## src/rtl/udm_uart_tx_if.sv

```systemverilog
// Byte write handshake between a requester (master) and the UDM UART transmitter (slave).
interface udm_uart_tx_if;
   logic       tx_req;
   logic [7:0] tx_data;
   logic       tx_ack;

   modport master (output tx_req, output tx_data, input tx_ack);
   modport slave  (input tx_req, input tx_data, output tx_ack);
endinterface

```

## src/rtl/udm_uart_tx.sv

```systemverilog
// UDM link UART transmitter: byte FIFO feeding an 8N1/8E1/8O1 serialiser, LSB first.
// Bit period and parity mode are latched per frame when the byte is popped.
module udm_uart_tx #(
   parameter int FIFO_DEPTH = 4,
   parameter int STOP_BITS  = 1,
   parameter int DIV_WIDTH  = 32
) (
   input  logic                          clk_i,
   input  logic                          arst_n_i,
   input  logic [DIV_WIDTH-1:0]          bitperiod_i,
   input  logic [1:0]                    parity_cfg_i,
   udm_uart_tx_if.slave                  req_if,
   output logic                          tx_o,
   output logic                          busy_o,
   output logic [$clog2(FIFO_DEPTH):0]   fifo_level_o
);
   localparam int AW = $clog2(FIFO_DEPTH);

   typedef enum logic [2:0] {ST_IDLE, ST_START, ST_DATA, ST_PARITY, ST_STOP} state_e;

   state_e               state_q, state_d;
   logic [DIV_WIDTH-1:0] cnt_q, cnt_d;
   logic [DIV_WIDTH-1:0] period_q, period_in;
   logic [2:0]           bit_q, bit_d;
   logic                 stop_q, stop_d;
   logic                 tx_q, tx_d;
   logic [7:0]           shift_q;
   logic                 par_q, paren_q;
   logic [7:0]           mem_q [FIFO_DEPTH];
   logic [AW:0]          wr_ptr_q, rd_ptr_q;
   logic                 full, empty, push, pop, shift_en, bit_end, last_stop;
   logic [7:0]           head;

   // Pointers carry one extra wrap bit so full and empty are distinguishable.
   assign full         = (wr_ptr_q[AW] != rd_ptr_q[AW]) && (wr_ptr_q[AW-1:0] == rd_ptr_q[AW-1:0]);
   assign empty        = (wr_ptr_q == rd_ptr_q);
   assign push         = req_if.tx_req & ~full;
   assign req_if.tx_ack = push;
   assign fifo_level_o = wr_ptr_q - rd_ptr_q;
   assign head         = mem_q[rd_ptr_q[AW-1:0]];

   assign period_in = (bitperiod_i == '0) ? DIV_WIDTH'(1) : bitperiod_i;
   assign bit_end   = (cnt_q == '0);
   assign last_stop = (STOP_BITS == 1) || stop_q;
   assign tx_o      = tx_q;
   assign busy_o    = (state_q != ST_IDLE) || !empty;

   always_ff @(posedge clk_i or negedge arst_n_i) begin
      if (!arst_n_i) begin
         wr_ptr_q <= '0;
         rd_ptr_q <= '0;
         state_q  <= ST_IDLE;
         cnt_q    <= '0;
         bit_q    <= '0;
         stop_q   <= 1'b0;
         tx_q     <= 1'b1;
      end else begin
         if (push) wr_ptr_q <= wr_ptr_q + (AW+1)'(1);
         if (pop)  rd_ptr_q <= rd_ptr_q + (AW+1)'(1);
         state_q <= state_d;
         cnt_q   <= cnt_d;
         bit_q   <= bit_d;
         stop_q  <= stop_d;
         tx_q    <= tx_d;
      end
   end

   // Frame settings are captured together with the byte so mid-frame input changes cannot leak in.
   always_ff @(posedge clk_i) begin
      if (push) mem_q[wr_ptr_q[AW-1:0]] <= req_if.tx_data;
      if (pop) begin
         shift_q  <= head;
         period_q <= period_in;
         paren_q  <= (parity_cfg_i == 2'b01) || (parity_cfg_i == 2'b10);
         par_q    <= (^head) ^ (parity_cfg_i == 2'b10);
      end else if (shift_en) begin
         shift_q <= {1'b0, shift_q[7:1]};
      end
   end

   always_comb begin
      state_d  = state_q;
      cnt_d    = cnt_q;
      bit_d    = bit_q;
      stop_d   = stop_q;
      tx_d     = tx_q;
      pop      = 1'b0;
      shift_en = 1'b0;
      case (state_q)
         ST_IDLE: begin
            if (!empty) begin
               pop     = 1'b1;
               tx_d    = 1'b0;
               cnt_d   = period_in - DIV_WIDTH'(1);
               state_d = ST_START;
            end
         end
         ST_START: begin
            if (bit_end) begin
               tx_d    = shift_q[0];
               cnt_d   = period_q - DIV_WIDTH'(1);
               bit_d   = 3'd0;
               state_d = ST_DATA;
            end else begin
               cnt_d = cnt_q - DIV_WIDTH'(1);
            end
         end
         ST_DATA: begin
            if (bit_end) begin
               cnt_d = period_q - DIV_WIDTH'(1);
               if (bit_q == 3'd7) begin
                  stop_d  = 1'b0;
                  tx_d    = paren_q ? par_q : 1'b1;
                  state_d = paren_q ? ST_PARITY : ST_STOP;
               end else begin
                  tx_d     = shift_q[1];
                  shift_en = 1'b1;
                  bit_d    = bit_q + 3'd1;
               end
            end else begin
               cnt_d = cnt_q - DIV_WIDTH'(1);
            end
         end
         ST_PARITY: begin
            if (bit_end) begin
               tx_d    = 1'b1;
               cnt_d   = period_q - DIV_WIDTH'(1);
               stop_d  = 1'b0;
               state_d = ST_STOP;
            end else begin
               cnt_d = cnt_q - DIV_WIDTH'(1);
            end
         end
         ST_STOP: begin
            if (!bit_end) begin
               cnt_d = cnt_q - DIV_WIDTH'(1);
            end else if (!last_stop) begin
               stop_d = 1'b1;
               cnt_d  = period_q - DIV_WIDTH'(1);
            end else if (!empty) begin
               // Back-to-back: the next start bit follows the last stop cycle directly.
               pop     = 1'b1;
               tx_d    = 1'b0;
               cnt_d   = period_in - DIV_WIDTH'(1);
               state_d = ST_START;
            end else begin
               state_d = ST_IDLE;
            end
         end
         default: begin
            tx_d    = 1'b1;
            state_d = ST_IDLE;
         end
      endcase
   end
endmodule
```

## src/flat_wrapper.sv

```systemverilog
// flat-port wrapper written by rule: the top's interface ports become plain ports
module udm_uart_tx_flat 
#(
   parameter int FIFO_DEPTH = 4,
   parameter int STOP_BITS  = 1,
   parameter int DIV_WIDTH  = 32
)
  (clk_i, arst_n_i, bitperiod_i, parity_cfg_i, tx_o, busy_o, fifo_level_o, req_if_tx_req, req_if_tx_data, req_if_tx_ack);
  udm_uart_tx_if req_if_i ();
  input  logic clk_i;
  input  logic arst_n_i;
  input  logic [DIV_WIDTH-1:0] bitperiod_i;
  input  logic [1:0] parity_cfg_i;
  output logic tx_o;
  output logic busy_o;
  output logic [$clog2(FIFO_DEPTH):0] fifo_level_o;
  input wire logic [$bits(req_if_i.tx_req)-1:0] req_if_tx_req;
  input wire logic [$bits(req_if_i.tx_data)-1:0] req_if_tx_data;
  output wire logic [$bits(req_if_i.tx_ack)-1:0] req_if_tx_ack;
  assign req_if_i.tx_req = req_if_tx_req;
  assign req_if_i.tx_data = req_if_tx_data;
  assign req_if_tx_ack = req_if_i.tx_ack;
  udm_uart_tx #(.FIFO_DEPTH(FIFO_DEPTH), .STOP_BITS(STOP_BITS), .DIV_WIDTH(DIV_WIDTH)) u_core (.clk_i(clk_i), .arst_n_i(arst_n_i), .bitperiod_i(bitperiod_i), .parity_cfg_i(parity_cfg_i), .req_if(req_if_i), .tx_o(tx_o), .busy_o(busy_o), .fifo_level_o(fifo_level_o));
endmodule
```

## config.mk

```make
export PLATFORM = asap7
export DESIGN_NAME = udm_uart_tx_flat
export DESIGN_NICKNAME = d
export VERILOG_FILES = /design/src/rtl/udm_uart_tx_if.sv /design/src/rtl/udm_uart_tx.sv /design/src/flat_wrapper.sv
export SDC_FILE = /design/constraint.sdc
export NUM_CORES = 1
export LEC_CHECK = 0
export BUFFER_PORTS_ARGS = -buffer_cell BUFx2_ASAP7_75t_R
export CAP_MARGIN = 40
export CORE_ASPECT_RATIO = 0.5
export CORE_MARGIN = 1
export CORE_UTILIZATION = 47
export CORNER = WC
export DETAILED_ROUTE_END_ITERATION = 16
export GPL_TIMING_DRIVEN = 0
export HOLD_SLACK_MARGIN = 8.0
export PLACE_DENSITY_LB_ADDON = 0.12
export SYNTH_ARGS = -nofsm -noshare
export SYNTH_HDL_FRONTEND = slang
export SYNTH_SLANG_ARGS = --single-unit
```

## constraint.sdc

```tcl
# times in ps, capacitances in fF
create_clock -name clk_i -period 580 [get_ports clk_i]
set_input_delay 58 -clock clk_i [delete_from_list [all_inputs] [get_ports clk_i]]
set_output_delay 58 -clock clk_i [all_outputs]
set_load 1 [all_outputs]
```

## asap7_excerpts/config.mk

```make
# Excerpt of asap7/config.mk
# The design's config.mk overrides what is set with ?=.
export DONT_USE_CELLS          = *x1p*_ASAP7* *xp*_ASAP7*
export DONT_USE_CELLS          += SDF* ICG*
export IO_PLACER_H             ?= M4
export IO_PLACER_V             ?= M5
export MIN_ROUTING_LAYER       ?= M2
export MIN_CLK_ROUTING_LAYER   ?= M4
export MAX_ROUTING_LAYER       ?= M7
```

## asap7_excerpts/tech.lef

```lef
# Excerpt of asap7/lef/asap7_tech_1x_201209.lef
LAYER M2
  TYPE ROUTING ;
  DIRECTION HORIZONTAL ;
  WIDTH 0.018 ;
  PITCH 0.045 0.036 ;
END M2
LAYER M3
  TYPE ROUTING ;
  DIRECTION VERTICAL ;
  PITCH 0.036 ;
  WIDTH 0.018 ;
END M3
LAYER M4
  TYPE ROUTING ;
  DIRECTION HORIZONTAL ;
  PITCH 0.048 ;
  WIDTH 0.024 ;
END M4
LAYER M5
  TYPE ROUTING ;
  DIRECTION VERTICAL ;
  PITCH 0.048 ;
  WIDTH 0.024 ;
END M5
LAYER M6
  TYPE ROUTING ;
  DIRECTION HORIZONTAL ;
  PITCH 0.064 ;
  WIDTH 0.032 ;
END M6
LAYER M7
  TYPE ROUTING ;
  DIRECTION VERTICAL ;
  PITCH 0.064 ;
  WIDTH 0.032 ;
  TYPE ROUTING ;
  DIRECTION VERTICAL ;
END M7
# Excerpt of asap7/lef/asap7sc7p5t_28_R_1x_220121a.lef
SITE asap7sc7p5t
  CLASS CORE ;
  SIZE 0.054 BY 0.270 ;
END asap7sc7p5t
```

## asap7_excerpts/setRC.tcl

```tcl
# Excerpt of asap7/setRC.tcl
# Resistance in kohm and capacitance in fF, per um of wire. Final timing uses extracted values instead.
set_layer_rc -layer M2 -resistance 4.62311E-02 -capacitance 1.84542E-01
set_layer_rc -layer M3 -resistance 3.63251E-02 -capacitance 1.53955E-01
set_layer_rc -layer M4 -resistance 2.03083E-02 -capacitance 1.89434E-01
set_layer_rc -layer M5 -resistance 1.93005E-02 -capacitance 1.71593E-01
set_layer_rc -layer M6 -resistance 1.18619E-02 -capacitance 1.76146E-01
set_layer_rc -layer M7 -resistance 1.25311E-02 -capacitance 1.47030E-01
set_wire_rc -signal -resistance 3.23151E-02 -capacitance 1.73323E-01
set_wire_rc -clock -resistance 5.13971E-02 -capacitance 1.44549E-01
```

## asap7_excerpts/cells.lib

```liberty
/* Parts of the Liberty data used for synthesis and timing (excerpt, values as in the source). It
   holds, for a selection of cell families, the type with the most instances after synthesis of the
   first run. Some cells of the worst setup path after layout of the first run are included. Some of
   that path's arcs have their delay table, in full. Of an arc's conditions, only those that set its
   delay on the path are kept. The other tables are samples, cut to their first index points. All
   files have the units and conditions of the first. Everything else is left out. */
/* asap7/lib/NLDM/asap7sc7p5t_AO_RVT_SS_nldm_211120.lib.gz */
library (asap7sc7p5t_AO_RVT_SS_nldm_211120) {
  delay_model : table_lookup;
  capacitive_load_unit (1,ff);
  leakage_power_unit : "1pW";
  time_unit : "1ps";
  voltage_unit : "1V";
  input_threshold_pct_fall : 50;
  input_threshold_pct_rise : 50;
  nom_temperature : 100;
  nom_voltage : 0.63;
  output_threshold_pct_fall : 50;
  output_threshold_pct_rise : 50;
  slew_lower_threshold_pct_fall : 10;
  slew_lower_threshold_pct_rise : 10;
  slew_upper_threshold_pct_fall : 90;
  slew_upper_threshold_pct_rise : 90;
  operating_conditions (PVT_0P63V_100C) {
    process : 1;
    temperature : 100;
    voltage : 0.63;
  }
  lu_table_template (delay_template_7x7_x1) {
    variable_1 : input_net_transition;
    variable_2 : total_output_net_capacitance;
  }
  cell (AO21x1_ASAP7_75t_R) {
    area : 0.08748;
    leakage_power () {
      value : 1595.57;
    }
    pin (Y) {
      direction : output;
      function : "(A1 * A2) + (B)";
      max_capacitance : 46.08;
      timing () {
        related_pin : "B";
        timing_sense : positive_unate;
        timing_type : combinational;
        when : "(!A1 * A2)";
        cell_fall (delay_template_7x7_x1) {
          index_1 ("5, 10, 20, 40, 80, 160, 320");
          index_2 ("0.72, 1.44, 2.88, 5.76, 11.52, 23.04, 46.08");
          values ( \
            "31.2939, 35.9284, 43.8623, 58.3496, 86.4216, 142.189, 253.517", \
            "32.5565, 37.1781, 45.1118, 59.6041, 87.6796, 143.442, 254.774", \
            "34.9007, 39.5338, 47.4676, 61.9615, 90.0488, 145.816, 257.153", \
            "39.6074, 44.2429, 52.202, 66.7101, 94.7986, 150.574, 261.908", \
            "46.4002, 51.3717, 59.6695, 74.382, 102.516, 158.295, 269.628", \
            "56.1711, 61.4026, 69.9784, 84.9869, 113.421, 169.265, 280.581", \
            "69.7435, 75.4813, 84.6152, 100.108, 128.731, 184.926, 296.471" \
          );
        }
      }
    }
    pin (A1) {
      direction : input;
      capacitance : 0.514506;
      rise_capacitance : 0.514506;
      fall_capacitance : 0.50706;
    }
    pin (A2) {
      direction : input;
      capacitance : 0.528252;
      rise_capacitance : 0.528014;
      fall_capacitance : 0.528252;
    }
    pin (B) {
      direction : input;
      capacitance : 0.529141;
      rise_capacitance : 0.525341;
      fall_capacitance : 0.529141;
    }
  }
}
/* asap7/lib/NLDM/asap7sc7p5t_OA_RVT_SS_nldm_211120.lib.gz */
library (asap7sc7p5t_OA_RVT_SS_nldm_211120) {
  lu_table_template (delay_template_7x7_x1) {
    variable_1 : input_net_transition;
    variable_2 : total_output_net_capacitance;
  }
  cell (OA21x2_ASAP7_75t_R) {
    area : 0.10206;
    leakage_power () {
      value : 2495.68;
    }
    pin (Y) {
      direction : output;
      function : "(A1 * B) + (A2 * B)";
      max_capacitance : 92.16;
    }
    pin (A1) {
      direction : input;
      capacitance : 0.513005;
      rise_capacitance : 0.508331;
      fall_capacitance : 0.513005;
    }
    pin (A2) {
      direction : input;
      capacitance : 0.542924;
      rise_capacitance : 0.542924;
      fall_capacitance : 0.542145;
    }
    pin (B) {
      direction : input;
      capacitance : 0.531608;
      rise_capacitance : 0.531608;
      fall_capacitance : 0.525547;
    }
  }
  cell (OAI22x1_ASAP7_75t_R) {
    area : 0.1458;
    pin (Y) {
      direction : output;
      function : "(!A1 * !A2) + (!B1 * !B2)";
      max_capacitance : 46.08;
      timing () {
        related_pin : "B1";
        timing_sense : negative_unate;
        timing_type : combinational;
        when : "(A1 * A2 * !B2)";
        cell_rise (delay_template_7x7_x1) {
          index_1 ("5, 10, 20, 40, 80, 160, 320");
          index_2 ("0.72, 1.44, 2.88, 5.76, 11.52, 23.04, 46.08");
          values ( \
            "17.5469, 22.1594, 31.334, 49.6204, 86.1045, 159.027, 304.775", \
            "18.8834, 23.5137, 32.7026, 51.0066, 87.5081, 160.437, 306.186", \
            "21.4183, 26.0464, 35.296, 53.5923, 90.1207, 163.023, 308.798", \
            "25.8588, 31.0012, 40.3159, 58.6152, 95.2696, 168.06, 313.932", \
            "32.1424, 38.3522, 49.3085, 68.9248, 105.445, 177.841, 324.099", \
            "40.5067, 48.3153, 62.1401, 85.7959, 125.203, 198.201, 343.724", \
            "52.0339, 62.1204, 79.6575, 108.996, 157.703, 239.497, 384.54" \
          );
        }
      }
    }
    pin (A1) {
      direction : input;
      capacitance : 0.986373;
      rise_capacitance : 0.978498;
      fall_capacitance : 0.986373;
    }
    pin (A2) {
      direction : input;
      capacitance : 1.12479;
      rise_capacitance : 1.12479;
      fall_capacitance : 1.12278;
    }
    pin (B1) {
      direction : input;
      capacitance : 0.900174;
      rise_capacitance : 0.900174;
      fall_capacitance : 0.897666;
    }
    pin (B2) {
      direction : input;
      capacitance : 1.03847;
      rise_capacitance : 1.03847;
      fall_capacitance : 1.02743;
    }
  }
}
/* asap7/lib/NLDM/asap7sc7p5t_SEQ_RVT_SS_nldm_220123.lib */
library (asap7sc7p5t_SEQ_RVT_SS_nldm_220123) {
  power_lut_template (passive_power_template_7x1) {
    variable_1 : input_transition_time;
  }
  cell (DFFHQNx1_ASAP7_75t_R) {
    area : 0.2916;
    leakage_power () {
      value : 3148.24;
    }
    pin (QN) {
      direction : output;
      function : "IQN";
      max_capacitance : 46.08;
    }
    pin (CLK) {
      direction : input;
      capacitance : 0.446638;
      rise_capacitance : 0.446567;
      fall_capacitance : 0.446638;
      internal_power () {
        when : "(!D * !QN)";
        fall_power (passive_power_template_7x1) {
          index_1 ("5, 10, 20");
          values ( \
            "0.451302, 0.449199, 0.445102" \
          );
        }
      }
    }
    pin (D) {
      direction : input;
      capacitance : 0.524726;
      rise_capacitance : 0.524726;
      fall_capacitance : 0.518657;
    }
    ff (IQN,IQNN) {
      clocked_on : "CLK";
      next_state : "!D";
    }
  }
}
/* asap7/lib/NLDM/asap7sc7p5t_SIMPLE_RVT_SS_nldm_211120.lib.gz */
library (asap7sc7p5t_SIMPLE_RVT_SS_nldm_211120) {
  lu_table_template (delay_template_7x7_x1) {
    variable_1 : input_net_transition;
    variable_2 : total_output_net_capacitance;
  }
  cell (AND5x1_ASAP7_75t_R) {
    area : 0.11664;
    pin (Y) {
      direction : output;
      function : "(A * B * C * D * E)";
      max_capacitance : 368.64;
      timing () {
        related_pin : "B";
        timing_sense : positive_unate;
        timing_type : combinational;
        cell_rise (delay_template_7x7_x1) {
          index_1 ("5, 10, 20, 40, 80, 160, 320");
          index_2 ("5.76, 11.52, 23.04, 46.08, 92.16, 184.32, 368.64");
          values ( \
            "86.9606, 124.726, 198.652, 345.925, 640.292, 1228.84, 2405.93", \
            "88.1999, 125.965, 199.884, 347.18, 641.585, 1230.28, 2407.16", \
            "90.4153, 128.225, 202.154, 349.451, 643.813, 1232.35, 2409.45", \
            "95.0646, 132.838, 206.76, 354.065, 648.433, 1236.99, 2414.08", \
            "103.938, 141.73, 215.678, 362.981, 657.349, 1245.95, 2423", \
            "117.373, 155.711, 229.891, 377.103, 671.527, 1260.03, 2437.13", \
            "136.775, 175.277, 249.866, 397.602, 691.962, 1280.66, 2457.47" \
          );
        }
      }
    }
    pin (A) {
      direction : input;
      capacitance : 0.481024;
      rise_capacitance : 0.479277;
      fall_capacitance : 0.481024;
    }
    pin (B) {
      direction : input;
      capacitance : 0.433086;
      rise_capacitance : 0.433086;
      fall_capacitance : 0.423627;
    }
    pin (C) {
      direction : input;
      capacitance : 0.431762;
      rise_capacitance : 0.431762;
      fall_capacitance : 0.420615;
    }
    pin (D) {
      direction : input;
      capacitance : 0.431474;
      rise_capacitance : 0.431474;
      fall_capacitance : 0.420947;
    }
    pin (E) {
      direction : input;
      capacitance : 0.469494;
      rise_capacitance : 0.469494;
      fall_capacitance : 0.456673;
    }
  }
  cell (NAND2x1_ASAP7_75t_R) {
    area : 0.08748;
    leakage_power () {
      value : 1019.9;
    }
    pin (Y) {
      direction : output;
      function : "(!A) + (!B)";
      max_capacitance : 46.08;
    }
    pin (A) {
      direction : input;
      capacitance : 0.924899;
      rise_capacitance : 0.924899;
      fall_capacitance : 0.89242;
    }
    pin (B) {
      direction : input;
      capacitance : 0.924444;
      rise_capacitance : 0.924352;
      fall_capacitance : 0.924444;
    }
  }
  cell (NOR2x1_ASAP7_75t_R) {
    area : 0.08748;
    leakage_power () {
      value : 1352.53;
    }
    pin (Y) {
      direction : output;
      function : "(!A * !B)";
      max_capacitance : 46.08;
    }
    pin (A) {
      direction : input;
      capacitance : 0.940205;
      rise_capacitance : 0.913092;
      fall_capacitance : 0.940205;
    }
    pin (B) {
      direction : input;
      capacitance : 0.955654;
      rise_capacitance : 0.955654;
      fall_capacitance : 0.953931;
    }
  }
}
```

# Word-level counts from Yosys, hierarchy flattened
# Memories as Yosys holds them, arrays and structs flattened.
# Index checks and enable logic that the tools add are counted.
op_classes:
  addsub: 7
  mux: 36
  n_reduce_logical: 16
  n_bitwise: 3
  eq_ne: 17
ops:
  columns: ["cell", "n"]
  rows:
  - ["32-bit 2-to-1 mux", 4]
  - ["32-bit case mux with 3 select lines", 1]
  - ["32-bit by 1-bit subtractor with 32-bit output, second input constant", 3]
  - ["32-bit zero test", 2]
  - ["3-bit 2-to-1 mux", 10]
  - ["8-bit 2-to-1 mux", 2]
  - ["1-bit 2-to-1 mux", 15]
  - ["3-bit case mux with 5 select lines", 1]
  - ["2-bit by 1-bit != test with 1-bit output, second input constant", 5]
  - ["3-bit by 1-bit adder with 3-bit output, second input constant", 3]
  - ["4-bit AND reduction", 2]
  - ["8-bit XOR reduction", 1]
  - ["3-bit by 2-bit == test with 1-bit output, second input constant", 2]
  - ["3-bit == test, second input constant", 2]
  - ["3-bit case mux with 2 select lines", 1]
  - ["6-bit AND reduction", 1]
  - ["3-bit nonzero test", 2]
  - ["1-bit case mux with 5 select lines", 1]
  - ["2-bit != test, second input constant", 2]
  - ["2-bit nonzero test", 2]
  - ["3-bit by 1-bit == test with 1-bit output, second input constant", 1]
  - ["3-bit == test", 1]
  - ["3-bit zero test", 1]
  - ["3-bit OR reduction", 1]
  - ["other kinds (12)", 13]
totals:
  word_cells: 90
  out_inout_bits: 6
  regBits: 87
  memories: 1
  ram_bits: 32
mem_list:
  columns: ["memory", "depth", "width", "rd", "rd_clocked_by_memory_dff", "wr", "line", "text"]
  rows:
  - ["u_core.mem_q", 4, 8, 1, 0, 1, "udm_uart_tx.sv:29", "logic [7:0] mem_q [FIFO_DEPTH];"]

# Depth between registers and ports, before layout
# Gate-level depths: netlist of the first run.
logic_depth:
  depth_word: 6
  depth_mapped: 10
  ltp_nobuf: 7

# Worst setup path before layout of the first run
# No wires, ideal clock.
synth_timing:
  path_type: "register to register"
  startpoint: "reg u_core.cnt_q[11]"
  endpoint: "reg u_core.cnt_q[30]"
  synth_period_minus_slack_ps: 553.3
  path_stages_with_launch: 10
  t_arrival_ps: 512.8
  n_path_buf: 2
  path_slack_ps: 26.7
  cell_sequence: "DFFASRHQNx1 > BUFx2 > AND4x1 > AND5x1 > BUFx2 > AND5x1 > XOR2x2 > AO221x1 > OA211x2 > AOI22x1"
synth_via:
  elab_chain_cells: 3
  word_cells_on_any_way: 5
  classes_between: "add/sub: 1; mux: 3; reduce/logical: 1"
synth_lines:
  columns: ["element", "line", "text"]
  rows:
  - ["start: declaration", "udm_uart_tx.sv:22", "logic [DIV_WIDTH-1:0] cnt_q, cnt_d;"]
  - ["start signal: assignment", "udm_uart_tx.sv:61", "cnt_q <= cnt_d;"]
  - ["32-bit by 1-bit subtractor with 32-bit output / 32-bit zero test (equally long branches)", null, null]
  - ["32-bit 2-to-1 mux, on equally long branches", null, null]
  - ["32-bit case mux with 3 select lines *", "udm_uart_tx.sv:89", "case (state_q)"]
# Every way passes the cells marked *; elsewhere a longest branch is shown, timed or not.
# A chain may end at the register's enable or synchronous reset.

# Worst setup path after layout of the first run
layout_timing:
  startpoint: "reg u_core.cnt_q[1]"
  endpoint: "reg u_core.cnt_q[19]"
# Same word-level chain as after synthesis.

# Use of the excerpt's cells after synthesis of the first run
synth_cells_by_type:
  columns: ["cell", "n", "area_um2"]
  rows:
  - ["AO21x1", 106, 9.273]
  - ["DFFHQNx1", 74, 21.578]
  - ["NAND2x1", 74, 6.474]
  - ["OA21x2", 57, 5.817]
  - ["NOR2x1", 54, 4.724]
  - ["AND5x1", 17, 1.983]
  - ["OAI22x1", 3, 0.437]
  - ["types not in the excerpt (40)", 555, 73.804]
  - ["total", 940, 124.090]

# Slew, load and delay along the final worst setup path of the first run
# With extracted wires. A load is pins plus wire; the timer also models wire resistance, so a delay can differ from the table's value at that load.
layout_path_start:
  path_type: "register to register"
  launch_clk_at_ps: 115.7
layout_path_arcs:
  columns: ["cell", "pins", "edge_in_out", "wire_delay_in_ps", "in_slew_ps", "load_cap_fF", "cell_delay_ps"]
  rows:
  - ["DFFASRHQNx1", "CLK->QN", "rise->rise", 0.0, 18.0, 4.17, 111.6]
  - ["AND5x1", "B->Y", "rise->rise", 0.4, 82.2, 2.29, 81.4]
  - ["AND4x2", "C->Y", "rise->rise", 0.3, 47.4, 4.71, 74.9]
  - ["BUFx2", "A->Y", "rise->rise", 0.6, 51.6, 1.12, 38.4]
  - ["AOI21x1", "A2->Y", "rise->fall", 0.2, 15.6, 4.19, 28.7]
  - ["OR3x2", "C->Y", "fall->fall", 0.5, 57.3, 5.62, 79.6]
  - ["AO21x1", "B->Y", "fall->fall", 1.2, 45.8, 0.76, 40.8]
  - ["OA211x2", "B->Y", "fall->fall", 0.1, 16.0, 1.76, 57.6]
  - ["OAI22x1", "B1->Y", "fall->rise", 0.3, 26.0, 0.58, 21.8]
layout_path_end:
  t_arrival_ps: 654.2
  required_time_ps: 654.1
  path_slack_ps: -0.1

==> impl_metrics.csv, run 1 <==
group,metric,value,unit
pwr,power_density,8155,mW/mm²
setup_path,crit_type,"reg -> reg",
global_routing,grtUsageTotal,12.39,%
setup_path,arrival,654,ps
pwr,switching_share,33.32,%
setup_path,r2r_start,"u_core.cnt_q[1]$_DFFE_PN0P_",
timing,final-setup-viol-count,1,
drt,m4_length,435,µm
place,gp_congestion,0.6138,
timing,rsz0062_at_grt,"true",
drt,drc,0,
yosys,synthTopCellsByArea,"DFFHQNx1 (17%), DFFASRHQNx1 (14%), AO21x1 (7.5%)",
setup_path,rr_worst_depth,8,
pwr,irDropWorstVdd,3.762,mV
die,die_w,24.98,µm
yosys,synth_cell_types,47,
setup_path,start_kind,"flop",
yosys,synthArstFlopShare,37.82,%
setup_path,r2r_slack,-0.1,ps
drt,wl_m3,1586,µm
yosys,synth_area_per_cell,0.1320,µm²
timing,hold_violations,0,
die,core,260.3,µm²
timing,fin_crit_sh,100.0,%
place,dp_cells,1120,
timing,maxSlewViolCount,0,
drt,finalWirelength,3411,µm
cells_and_area,diodes,0,
timing,worst_pin_slew,135.0,ps
die,initial_core_util,47.68,%
die,row_count,42,
pwr,switchingPower,402.6,µW
global_routing,grt_pass1_wl,5079,µm
timing,setup_slack,-0.09970,ps
clock_tree,h-tree-depth,4,
pwr,p_int,803.8,µW
die,dieArea,337.0,µm²
cells_and_area,final_net_count,1189,
setup_path,path_max_fanout,6,
clock_tree,clk_latency,119,ps
clock_tree,clkSinkCount,119,
global_routing,first_global_vias,9101,
cells_and_area,final_cells,1240,
setup_path,crit_path_end_kind,"flop",
pwr,clkPwrFrac,25.0,%
yosys,synth_area,124.1,µm²
timing,fmax,1724,MHz
drt,wl_m2,1319,µm
place,hpwl,2503,µm
clock_tree,clkTransAtPathRegs,19,ps
min_path,hold_class,"in -> reg",
pwr,p_comb_share,41.3,%
clock_tree,cts_tree,"done",
timing,fin_crit,580.1,ps
global_routing,grt_max_degree,19,
drt,vias_per_cell,8.444,
drt,drt_iter0_markers,328,
job,cap_violations,0,
drt,via_count,10470,
yosys,synth_top_area_share,17.39,%
clock_tree,cts_buffer_depth,2,
pwr,p_leak,1.739,µW
cells_and_area,drive_gt1_share,40.83,%
clock_tree,cts_made_buffers,17,
min_path,hold_start,"bitperiod_i[2]",
setup_path,worst_r2r_endpoint,"u_core.cnt_q[19]$_DFFE_PN0P_",
drt,antenna_left,0,
die,pin_count,51,
run_status,outcome,"finished, violations left",
clock_tree,cts-root-buf,"BUFx8",
yosys,yosysWarnings,1,
setup_path,cp_data_required_time,654,ps
timing,finClkSkew,14.34,ps
yosys,synth_ff_type,"DFFHQNx1",
cells_and_area,area_growth,19.39,%
min_path,min_to,"u_core.period_q[2]$_DFFE_PP_",
place,io_buffers,50,
drt,wl_per_cell,2.751,µm
yosys,syn_inst,940,
place,placed_area,132.6,µm²
pwr,power_frac_seq,33.7,%
die,die_h,13.49,µm
drt,dr.pass1.iters,4,
cells_and_area,finalInstanceArea,148.1,µm²
timing,slew-limit-headroom,57.83,%
min_path,hold_depth,3,
run_status,violations,"setup timing",
yosys,synth-seq-cells,119,
global_routing,grt_overflow,0,
yosys,synth_top_area_cell,"DFFHQNx1",
yosys,ys_seq_area_share,31.14,%
[cells in the mapped netlist, types with 32 or more instances]
library cell  number
AND2x2            34
AND3x1            51
AND4x1            33
AO21x1           106
BUFx2             51
DFFASRHQNx1       45
DFFHQNx1          74
INVx1             40
NAND2x1           74
NOR2x1            54
OA21x2            57
OR3x1             32
XNOR2x2           51
[flip-flops by register name (all words and copies together), names as in the netlist]
register,cells
u_core.bit_q,3
u_core.rd_ptr_q,3
u_core.cnt_q,32
u_core.state_q,3
u_core.par_q,1
u_core.wr_ptr_q,3
u_core.shift_q,8
u_core.tx_o,1
u_core.period_q,32
u_core.mem_q,32
u_core.paren_q,1
[per-stage QoR]
step                setup WS [ps]  util (%)  TNS (ps)  hold WS, ps  power (µW)
global route               -3.172     56.92    -4.371        9.135        1246
finish                   -0.09970     56.92  -0.09970        13.19        1208
floorplan                   26.67         -         0        15.16       804.0
detailed placement         -27.54     50.94    -369.3        79.70       875.8
global placement           -22.82     50.76    -327.4        95.42       870.9
CTS                         1.500     56.07         0        8.378        1192
[worst max-delay path by stage]
stage / start / end / cells after the start
2_1_floorplan: u_core.cnt_q[11]$_DFFE_PN0P_ / u_core.cnt_q[30]$_DFFE_PN0P_ / 9
3_3_place_gp: u_core.cnt_q[12]$_DFFE_PN0P_ / u_core.paren_q$_DFFE_PP_ / 8
3_5_place_dp: u_core.cnt_q[29]$_DFFE_PN0P_ / u_core.cnt_q[17]$_DFFE_PN0P_ / 8
4_1_cts: u_core.cnt_q[0]$_DFFE_PN0P_ / u_core.cnt_q[17]$_DFFE_PN0P_ / 9
5_1_grt: u_core.cnt_q[7]$_DFFE_PN0P_ / u_core.cnt_q[19]$_DFFE_PN0P_ / 8
6_report: u_core.cnt_q[1]$_DFFE_PN0P_ / u_core.cnt_q[19]$_DFFE_PN0P_ / 8
[worst max-delay path, cell delays in order, from the launching register on]
cell and delay (ps):
DFFASRHQNx1 112, AND5x1 81, AND4x2 75, BUFx2 38, AOI21x1 29, OR3x2 80, AO21x1 41, OA211x2 58
OAI22x1 22
[power groups by stage]
stage | clock network (µW) | registers [µW] | logic [µW]
after floorplan | 0 | 404 | 400
after global placement | 0 | 417 | 454
after detailed placement | 0 | 417 | 459
after CTS | 304 | 409 | 479
after global routing | 312 | 412 | 521
final | 302 | 407 | 499
[per-layer routing]
layer  global-route usage, %  up-vias  share of wire (%)
M1                         -     3771                  -
M2                     29.99     5776                 39
M3                     24.01      827                 46
M4                     3.961       96                 13
M5                     2.412        0                2.1
M6                         0        0                  0
M7                         0        -                  0
[area by class of cell]
type                       instances  area (µm²)
timing repair buffer             140       10.61
buffer                            60       5.176
tie                               45       1.968
clock buffer                      22       6.619
inverter                          40       1.750
clock inverter                    10       1.341
multi-input combinational        720       79.59
tap                               84       2.449
sequential                       119       38.64
fill                            1345       112.1
[placed cells by master, fill, tap and decap left out, types with 10 or more instances in the layout]
master / netlist / routed
NOR2x1: 54 / 54
AND5x1: 17 / 15
NAND2x1: 74 / 74
XNOR2x2: 51 / 51
BUFx16f: 0 / 16
BUFx2: 51 / 173
AO211x2: 10 / 10
DFFHQNx1: 74 / 74
AOI21x1: 26 / 26
OA21x2: 57 / 57
TIEHIx1: 1 / 45
OAI21x1: 20 / 20
AO21x1: 106 / 106
BUFx3: 7 / 15
OR3x1: 32 / 30
INVx1: 40 / 40
OR2x2: 14 / 14
AO221x1: 12 / 12
AND2x2: 34 / 34
AND4x1: 33 / 31
OA211x2: 28 / 28
XOR2x2: 24 / 24
AND3x1: 51 / 50
DFFASRHQNx1: 45 / 45
[repair_timing]
item,in CTS,in global routing
gates resized for setup,19,11
cloned,0,0
hold buffers,54,3
setup buffers,9,22
setup endpoints to repair,34,24
hold endpoints to repair,75,5
pin swaps,2,3
[kinds of logic after synthesis]
family                     share of synthesized area [%]
adders and majority gates                         0.1645
and+or+nand+nor                                    26.10
other                                            0.03525
DFF                                                31.14
xor gates and xnor gates                           9.834
buffers and inverters                              5.135
AOI/OAI and AO/OA                                  27.60
No activity file was read; power rests on OpenSTA's default activity.
==> run 2, diff against run 1 <==
--- a/config.mk
+++ b/config.mk
@@ -14,7 +14,7 @@
 export DETAILED_ROUTE_END_ITERATION = 16
 export GPL_TIMING_DRIVEN = 0
 export HOLD_SLACK_MARGIN = 8.0
-export PLACE_DENSITY_LB_ADDON = 0.12
+export PLACE_DENSITY = 0.72
 export SYNTH_ARGS = -nofsm -noshare
 export SYNTH_HDL_FRONTEND = slang
 export SYNTH_SLANG_ARGS = --single-unit
==> run 2 against run 1 <==
  * The flow now finishes without violations
  * Highest routed layer unchanged
  * Critical path depth rose by 1
  * Sequential share of layout area increased by 0.19 points
  * Power shrank 0.79%
  * Global-route usage down 0.67 points
  * Fmax rose by 1.7%
  * Largest cell class unchanged
  * First-iteration DRC count up 19%
  * Hold slack got worse by 0.53 ps
==> impl_metrics.csv, run 2 (synthesis gave the netlist of run 1 again) <==
group,metric,value,unit
drt,vias_per_cell,8.367,
cells_and_area,diodes,0,
cells_and_area,final_cell_mix,"BUFx2 (168), AO21x1 (106), NAND2x1 (74), DFFHQNx1 (74), OA21x2 (57)",
global_routing,first_global_vias,8994,
min_path,hold_class,"in -> reg",
job,cap_violations,0,
pwr,fin_total_pwr,1199,µW
setup_path,cp-startpoint,"u_core.cnt_q[27]$_DFFE_PN0P_",
drt,drt_iter0_markers,390,
clock_tree,clkSinkCount,119,
global_routing,grt_overflow,0,
cells_and_area,drive_gt1_share,40.33,%
global_routing,grtUsageTotal,11.72,%
setup_path,path_max_fanout,10,
clock_tree,cts-root-buf,"BUFx8",
setup_path,endpoint,"u_core.cnt_q[20]$_DFFE_PN0P_",
timing,hold_violations,0,
die,row_count,42,
drt,via_count,10310,
timing,rsz0062_at_grt,"false",
drt,wl_m2,1177,µm
die,dieArea,337.0,µm²
drt,wl_m3,1476,µm
place,io_buffers,50,
setup_path,r2r_start,"u_core.cnt_q[27]$_DFFE_PN0P_",
setup_path,rr_worst_depth,9,
timing,whs,12.67,ps
clock_tree,cts_made_buffers,17,
cells_and_area,final_net_count,1181,
clock_tree,clkTransAtPathRegs,19,ps
place,placed_area,132.6,µm²
run_status,outcome,"finished clean",
setup_path,crit_type,"reg -> reg",
clock_tree,cts_buffer_depth,2,
cells_and_area,finalInstanceArea,147.1,µm²
timing,fin_crit_sh,98.32,%
global_routing,grt_max_degree,21,
drt,wl_per_cell,2.602,µm
die,core,260.3,µm²
die,die_w,24.98,µm
pwr,power_density,8151,mW/mm²
die,die_h,13.49,µm
setup_path,r2r_slack,10,ps
timing,worst_pin_slew,134.7,ps
timing,fmax,1754,MHz
setup_path,start_kind,"flop",
place,hpwl,2395,µm
drt,antenna_left,0,
die,pin_count,51,
cells_and_area,utilization,56.51,%
drt,drc,0,
timing,maxSlewViolCount,0,
die,initial_core_util,47.68,%
drt,finalWirelength,3206,µm
setup_path,arrival,648,ps
clock_tree,clk_latency,116,ps
setup_path,worst_r2r_endpoint,"u_core.cnt_q[20]$_DFFE_PN0P_",
timing,slew-limit-headroom,57.92,%
cells_and_area,area_growth,18.52,%
setup_path,cp_data_required_time,658,ps
cells_and_area,layout_commonest_cell,"BUFx2",
timing,fin_crit,570.2,ps
drt,m4_length,472,µm
setup_path,crit_path_end_kind,"flop",
drt,dr.pass1.iters,4,
pwr,irDropWorstVdd,3.464,mV
clock_tree,cts_tree,"done",
timing,finClkSkew,9.423,ps
pwr,p_leak,1.726,µW
timing,finalSetupTns,0,ps
global_routing,grt_pass1_wl,4860,µm
place,gp_congestion,0.6407,
clock_tree,h-tree-depth,4,
timing,final-setup-viol-count,0,
run 2: cell count changes in the layout (fill, tap and decap cells not counted), moves of 2 or more:
cell | previous run | this run
BUFx12 | 2 | 0
BUFx12f | 0 | 2
BUFx2 | 173 | 168
BUFx4f | 4 | 2
CKINVDCx5p33 | 2 | 0
INVx6 | 0 | 2
run 2: how the worst min path moves through the flow:
stage | startpoint | end | slack (ps) | cells after the start
CTS | bitperiod_i[4] | u_core.period_q[4]$_DFFE_PP_ | 9 | 3
finish | bitperiod_i[10] | u_core.period_q[10]$_DFFE_PP_ | 13 | 3
detailed placement | arst_n_i | u_core.cnt_q[0]$_DFFE_PN0P_ | 70 | 1
floorplan | arst_n_i | u_core.tx_o$_DFFE_PN1P_ | 15 | 0
global route | bitperiod_i[8] | u_core.period_q[8]$_DFFE_PP_ | 9 | 3
global placement | u_core.cnt_q[19]$_DFFE_PN0P_ | u_core.cnt_q[19]$_DFFE_PN0P_ | 95 | 1
run 2: repair_timing:
item	CTS	global route
setup endpoints to repair	32	17
cloned	0	0
setup buffers	12	12
pin swaps	0	4
hold endpoints to repair	108	2
hold buffers	54	2
resized for setup	16	9
run 2: layout make-up:
type / count / area, µm²
Fill cell: 1292 / 113.2
Multi-Input combinational cell: 720 / 79.58
Sequential cell: 119 / 38.64
Timing Repair Buffer: 132 / 10.02
Clock buffer: 22 / 6.619
Buffer: 60 / 5.088
Tap cell: 84 / 2.449
Tie cell: 45 / 1.968
Inverter: 40 / 1.750
Clock inverter: 10 / 0.9623
run 2: power breakdown:
group          switching (µW)  internal, µW
Combinational             213           277
Sequential               84.8           323
Clock                     101           200
run 2: through the flow:
step | instances | setup slack [ps]
after global routing | 1232 | 0.5145
after floorplan | 984 | 26.67
after CTS | 1218 | 0.8086
after detailed placement | 1120 | -23.75
after global placement | 1118 | -19.00
final | 1232 | 9.768
run 2: worst max-delay path: stages, from the launching register on:
cell and delay, ps:
DFFASRHQNx1 81, BUFx3 46, AND5x2 70, AND4x2 69, AO21x2 52, AND3x1 42
BUFx3 43, OR2x2 38, BUFx2 43, AO22x1 44
run 2: per-layer routing:
metal  vias up  part of all wire [%]  global-route usage (%)
M1        3753                     -                       -
M2        5565                    37                   28.07
M3         883                    46                   22.37
M4         107                    15                   4.354
M5           0                   2.5                   2.425
M6           0                     0                       0
M7           -                     0                       0
==> run 3, diff against run 2 <==
--- a/config.mk
+++ b/config.mk
@@ -9,12 +9,12 @@
 export CAP_MARGIN = 40
 export CORE_ASPECT_RATIO = 0.5
 export CORE_MARGIN = 1
-export CORE_UTILIZATION = 47
+export CORE_UTILIZATION = 38
 export CORNER = WC
 export DETAILED_ROUTE_END_ITERATION = 16
 export GPL_TIMING_DRIVEN = 0
 export HOLD_SLACK_MARGIN = 8.0
-export PLACE_DENSITY = 0.72
+export PLACE_DENSITY = 0.62
 export SYNTH_ARGS = -nofsm -noshare
 export SYNTH_HDL_FRONTEND = slang
 export SYNTH_SLANG_ARGS = --single-unit
==> run 3 against run 2 <==
  * Via count is 0.59% lower
  * Hold slack worse by 0.50 ps
  * Critical endpoint is now u_core.cnt_q[21]$_DFFE_PN0P_
  * Critical path depth stayed put
  * Critical path type unchanged
  * Register-to-register slack worse by 5 ps
  * Sequential share of layout area is 0.25 points lower
==> impl_metrics.csv, run 3 (synthesis gave the netlist of run 1 again) <==
group,metric,value,unit
drt,drt_iter0_markers,333,
drt,wl_per_cell,2.676,µm
clock_tree,cts_made_buffers,17,
drt,wl_m2,1321,µm
setup_path,start_kind,"flop",
global_routing,grt_max_degree,21,
global_routing,grtUsageTotal,10.10,%
setup_path,cp_data_required_time,681,ps
min_path,hold_start,"bitperiod_i[7]",
timing,whs,12.17,ps
timing,hold_violations,0,
clock_tree,clkTransAtPathRegs,18,ps
die,row_count,47,
drt,finalWirelength,3372,µm
timing,finalSetupTns,0,ps
drt,wl_m3,1560,µm
setup_path,path_max_fanout,10,
clock_tree,clkSinkCount,119,
cells_and_area,fillCellCount,1626,
setup_path,crit_type,"reg -> reg",
timing,worst_pin_slew,140.8,ps
die,pin_count,51,
timing,fin_crit_sh,99.24,%
clock_tree,cts_buffer_depth,2,
cells_and_area,final_cells,1260,
pwr,power_density,8283,mW/mm²
clock_tree,h-tree-depth,4,
setup_path,rr_worst_depth,9,
die,die_h,14.78,µm
setup_path,r2r_slack,4,ps
drt,drc,0,
pwr,clkPwrFrac,26.7,%
place,placed_area,133.6,µm²
place,hpwl,2508,µm
cells_and_area,drive_gt1_share,40.02,%
timing,finClkSkew,15.67,ps
global_routing,first_global_vias,8971,
timing,slew-limit-headroom,56.00,%
pwr,p_leak,1.739,µW
min_path,min_to,"u_core.period_q[7]$_DFFE_PP_",
global_routing,grt_pass1_wl,5049,µm
setup_path,arrival,677,ps
drt,antenna_left,0,
cells_and_area,finalInstanceArea,148.5,µm²
drt,dr.pass1.iters,4,
clock_tree,cts-root-buf,"BUFx8",
timing,final-setup-viol-count,0,
setup_path,r2r_start,"u_core.cnt_q[31]$_DFFE_PN0P_",
min_path,hold_depth,3,
timing,fin_crit,575.6,ps
cells_and_area,area_growth,19.67,%
cells_and_area,final_cell_mix,"BUFx2 (161), AO21x1 (106), NAND2x1 (74), DFFHQNx1 (74), OA21x2 (57)",
job,cap_violations,0,
cells_and_area,final_net_count,1175,
die,dieArea,407.2,µm²
place,gp_congestion,0.6174,
cells_and_area,diodes,0,
timing,maxSlewViolCount,0,
drt,m4_length,388,µm
global_routing,grt_overflow,0,
pwr,power_frac_seq,33.2,%
drt,vias_per_cell,8.133,
clock_tree,cts_tree,"done",
die,initial_core_util,38.37,%
place,dp_cells,1154,
timing,fmax,1737,MHz
clock_tree,clk_latency,120,ps
setup_path,crit_path_end_kind,"flop",
die,die_w,27.56,µm
pwr,p_int,824.7,µW
pwr,p_comb_share,40.1,%
pwr,switchingPower,403.4,µW
run_status,outcome,"finished clean",
pwr,irDropWorstVdd,2.457,mV
min_path,hold_class,"in -> reg",
cells_and_area,layout_commonest_cell,"BUFx2",
drt,via_count,10250,
die,core,323.4,µm²
setup_path,worst_r2r_endpoint,"u_core.cnt_q[21]$_DFFE_PN0P_",
place,io_buffers,50,
pwr,switching_share,32.80,%
run 3: final cells by class:
class	instances	area [µm²]	share of cell area, %
Multi-Input combinational cell	720	79.58	53.59
Sequential cell	119	38.64	26.02
Timing Repair Buffer	126	9.637	6.490
Clock buffer	24	7.450	5.017
Buffer	60	5.205	3.505
Tap cell	118	3.441	2.317
Tie cell	45	1.968	1.325
Inverter	40	1.750	1.178
Clock inverter	8	0.8311	0.5596
run 3: stage by stage:
step                      worst slack, ps  util [%]  power (µW)
after floorplan                     26.67         -       804.0
after global placement             -25.47     41.15       871.6
after detailed placement           -22.60     41.31       876.8
after CTS                          0.6689     45.57        1222
after global routing             -0.01854     45.91        1265
final                               4.425     45.91        1230
run 3: how the worst max path moves through the flow:
stage	startpoint	end	cells after the start
detailed placement	u_core.cnt_q[22]$_DFFE_PN0P_	u_core.paren_q$_DFFE_PP_	8
global route	u_core.rd_ptr_q[1]$_DFFE_PN0P_	busy_o	7
CTS	u_core.cnt_q[11]$_DFFE_PN0P_	u_core.cnt_q[30]$_DFFE_PN0P_	9
global placement	u_core.cnt_q[22]$_DFFE_PN0P_	u_core.paren_q$_DFFE_PP_	8
floorplan	u_core.cnt_q[11]$_DFFE_PN0P_	u_core.cnt_q[30]$_DFFE_PN0P_	9
finish	u_core.cnt_q[31]$_DFFE_PN0P_	u_core.cnt_q[21]$_DFFE_PN0P_	9
run 3: what timing repair did:
item	4_1_cts	5_1_grt
hold buffers	55	2
pin swaps	2	4
endpoints found under the hold margin	108	2
endpoints found under the setup margin	35	31
resized for setup	19	10
setup buffers	9	8
run 3: worst max-delay path: stages, from the launching register on:
cell and delay (ps):
DFFASRHQNx1 114, AND5x2 87, AND4x2 65, AO21x2 53, BUFx6f 33, NAND2x1 15
BUFx3 46, OA211x2 65, AO21x1 39, AO22x1 41
run 3: power groups by stage:
stage | sequential (µW) | combinational, µW | clock, µW
2_1_floorplan | 404 | 400 | 0
5_1_grt | 414 | 513 | 338
3_3_place_gp | 417 | 454 | 0
6_report | 408 | 493 | 329
3_5_place_dp | 418 | 458 | 0
4_1_cts | 407 | 485 | 330
run 3: per-layer routing:
metal | GRT usage (%) | up-vias | part of all wire, %
M1 | - | 3742 | -
M2 | 24.38 | 5659 | 39
M3 | 19.46 | 748 | 46
M4 | 2.700 | 98 | 12
M5 | 2.625 | 0 | 3.0
M6 | 0 | 0 | 0
M7 | 0 | - | 0
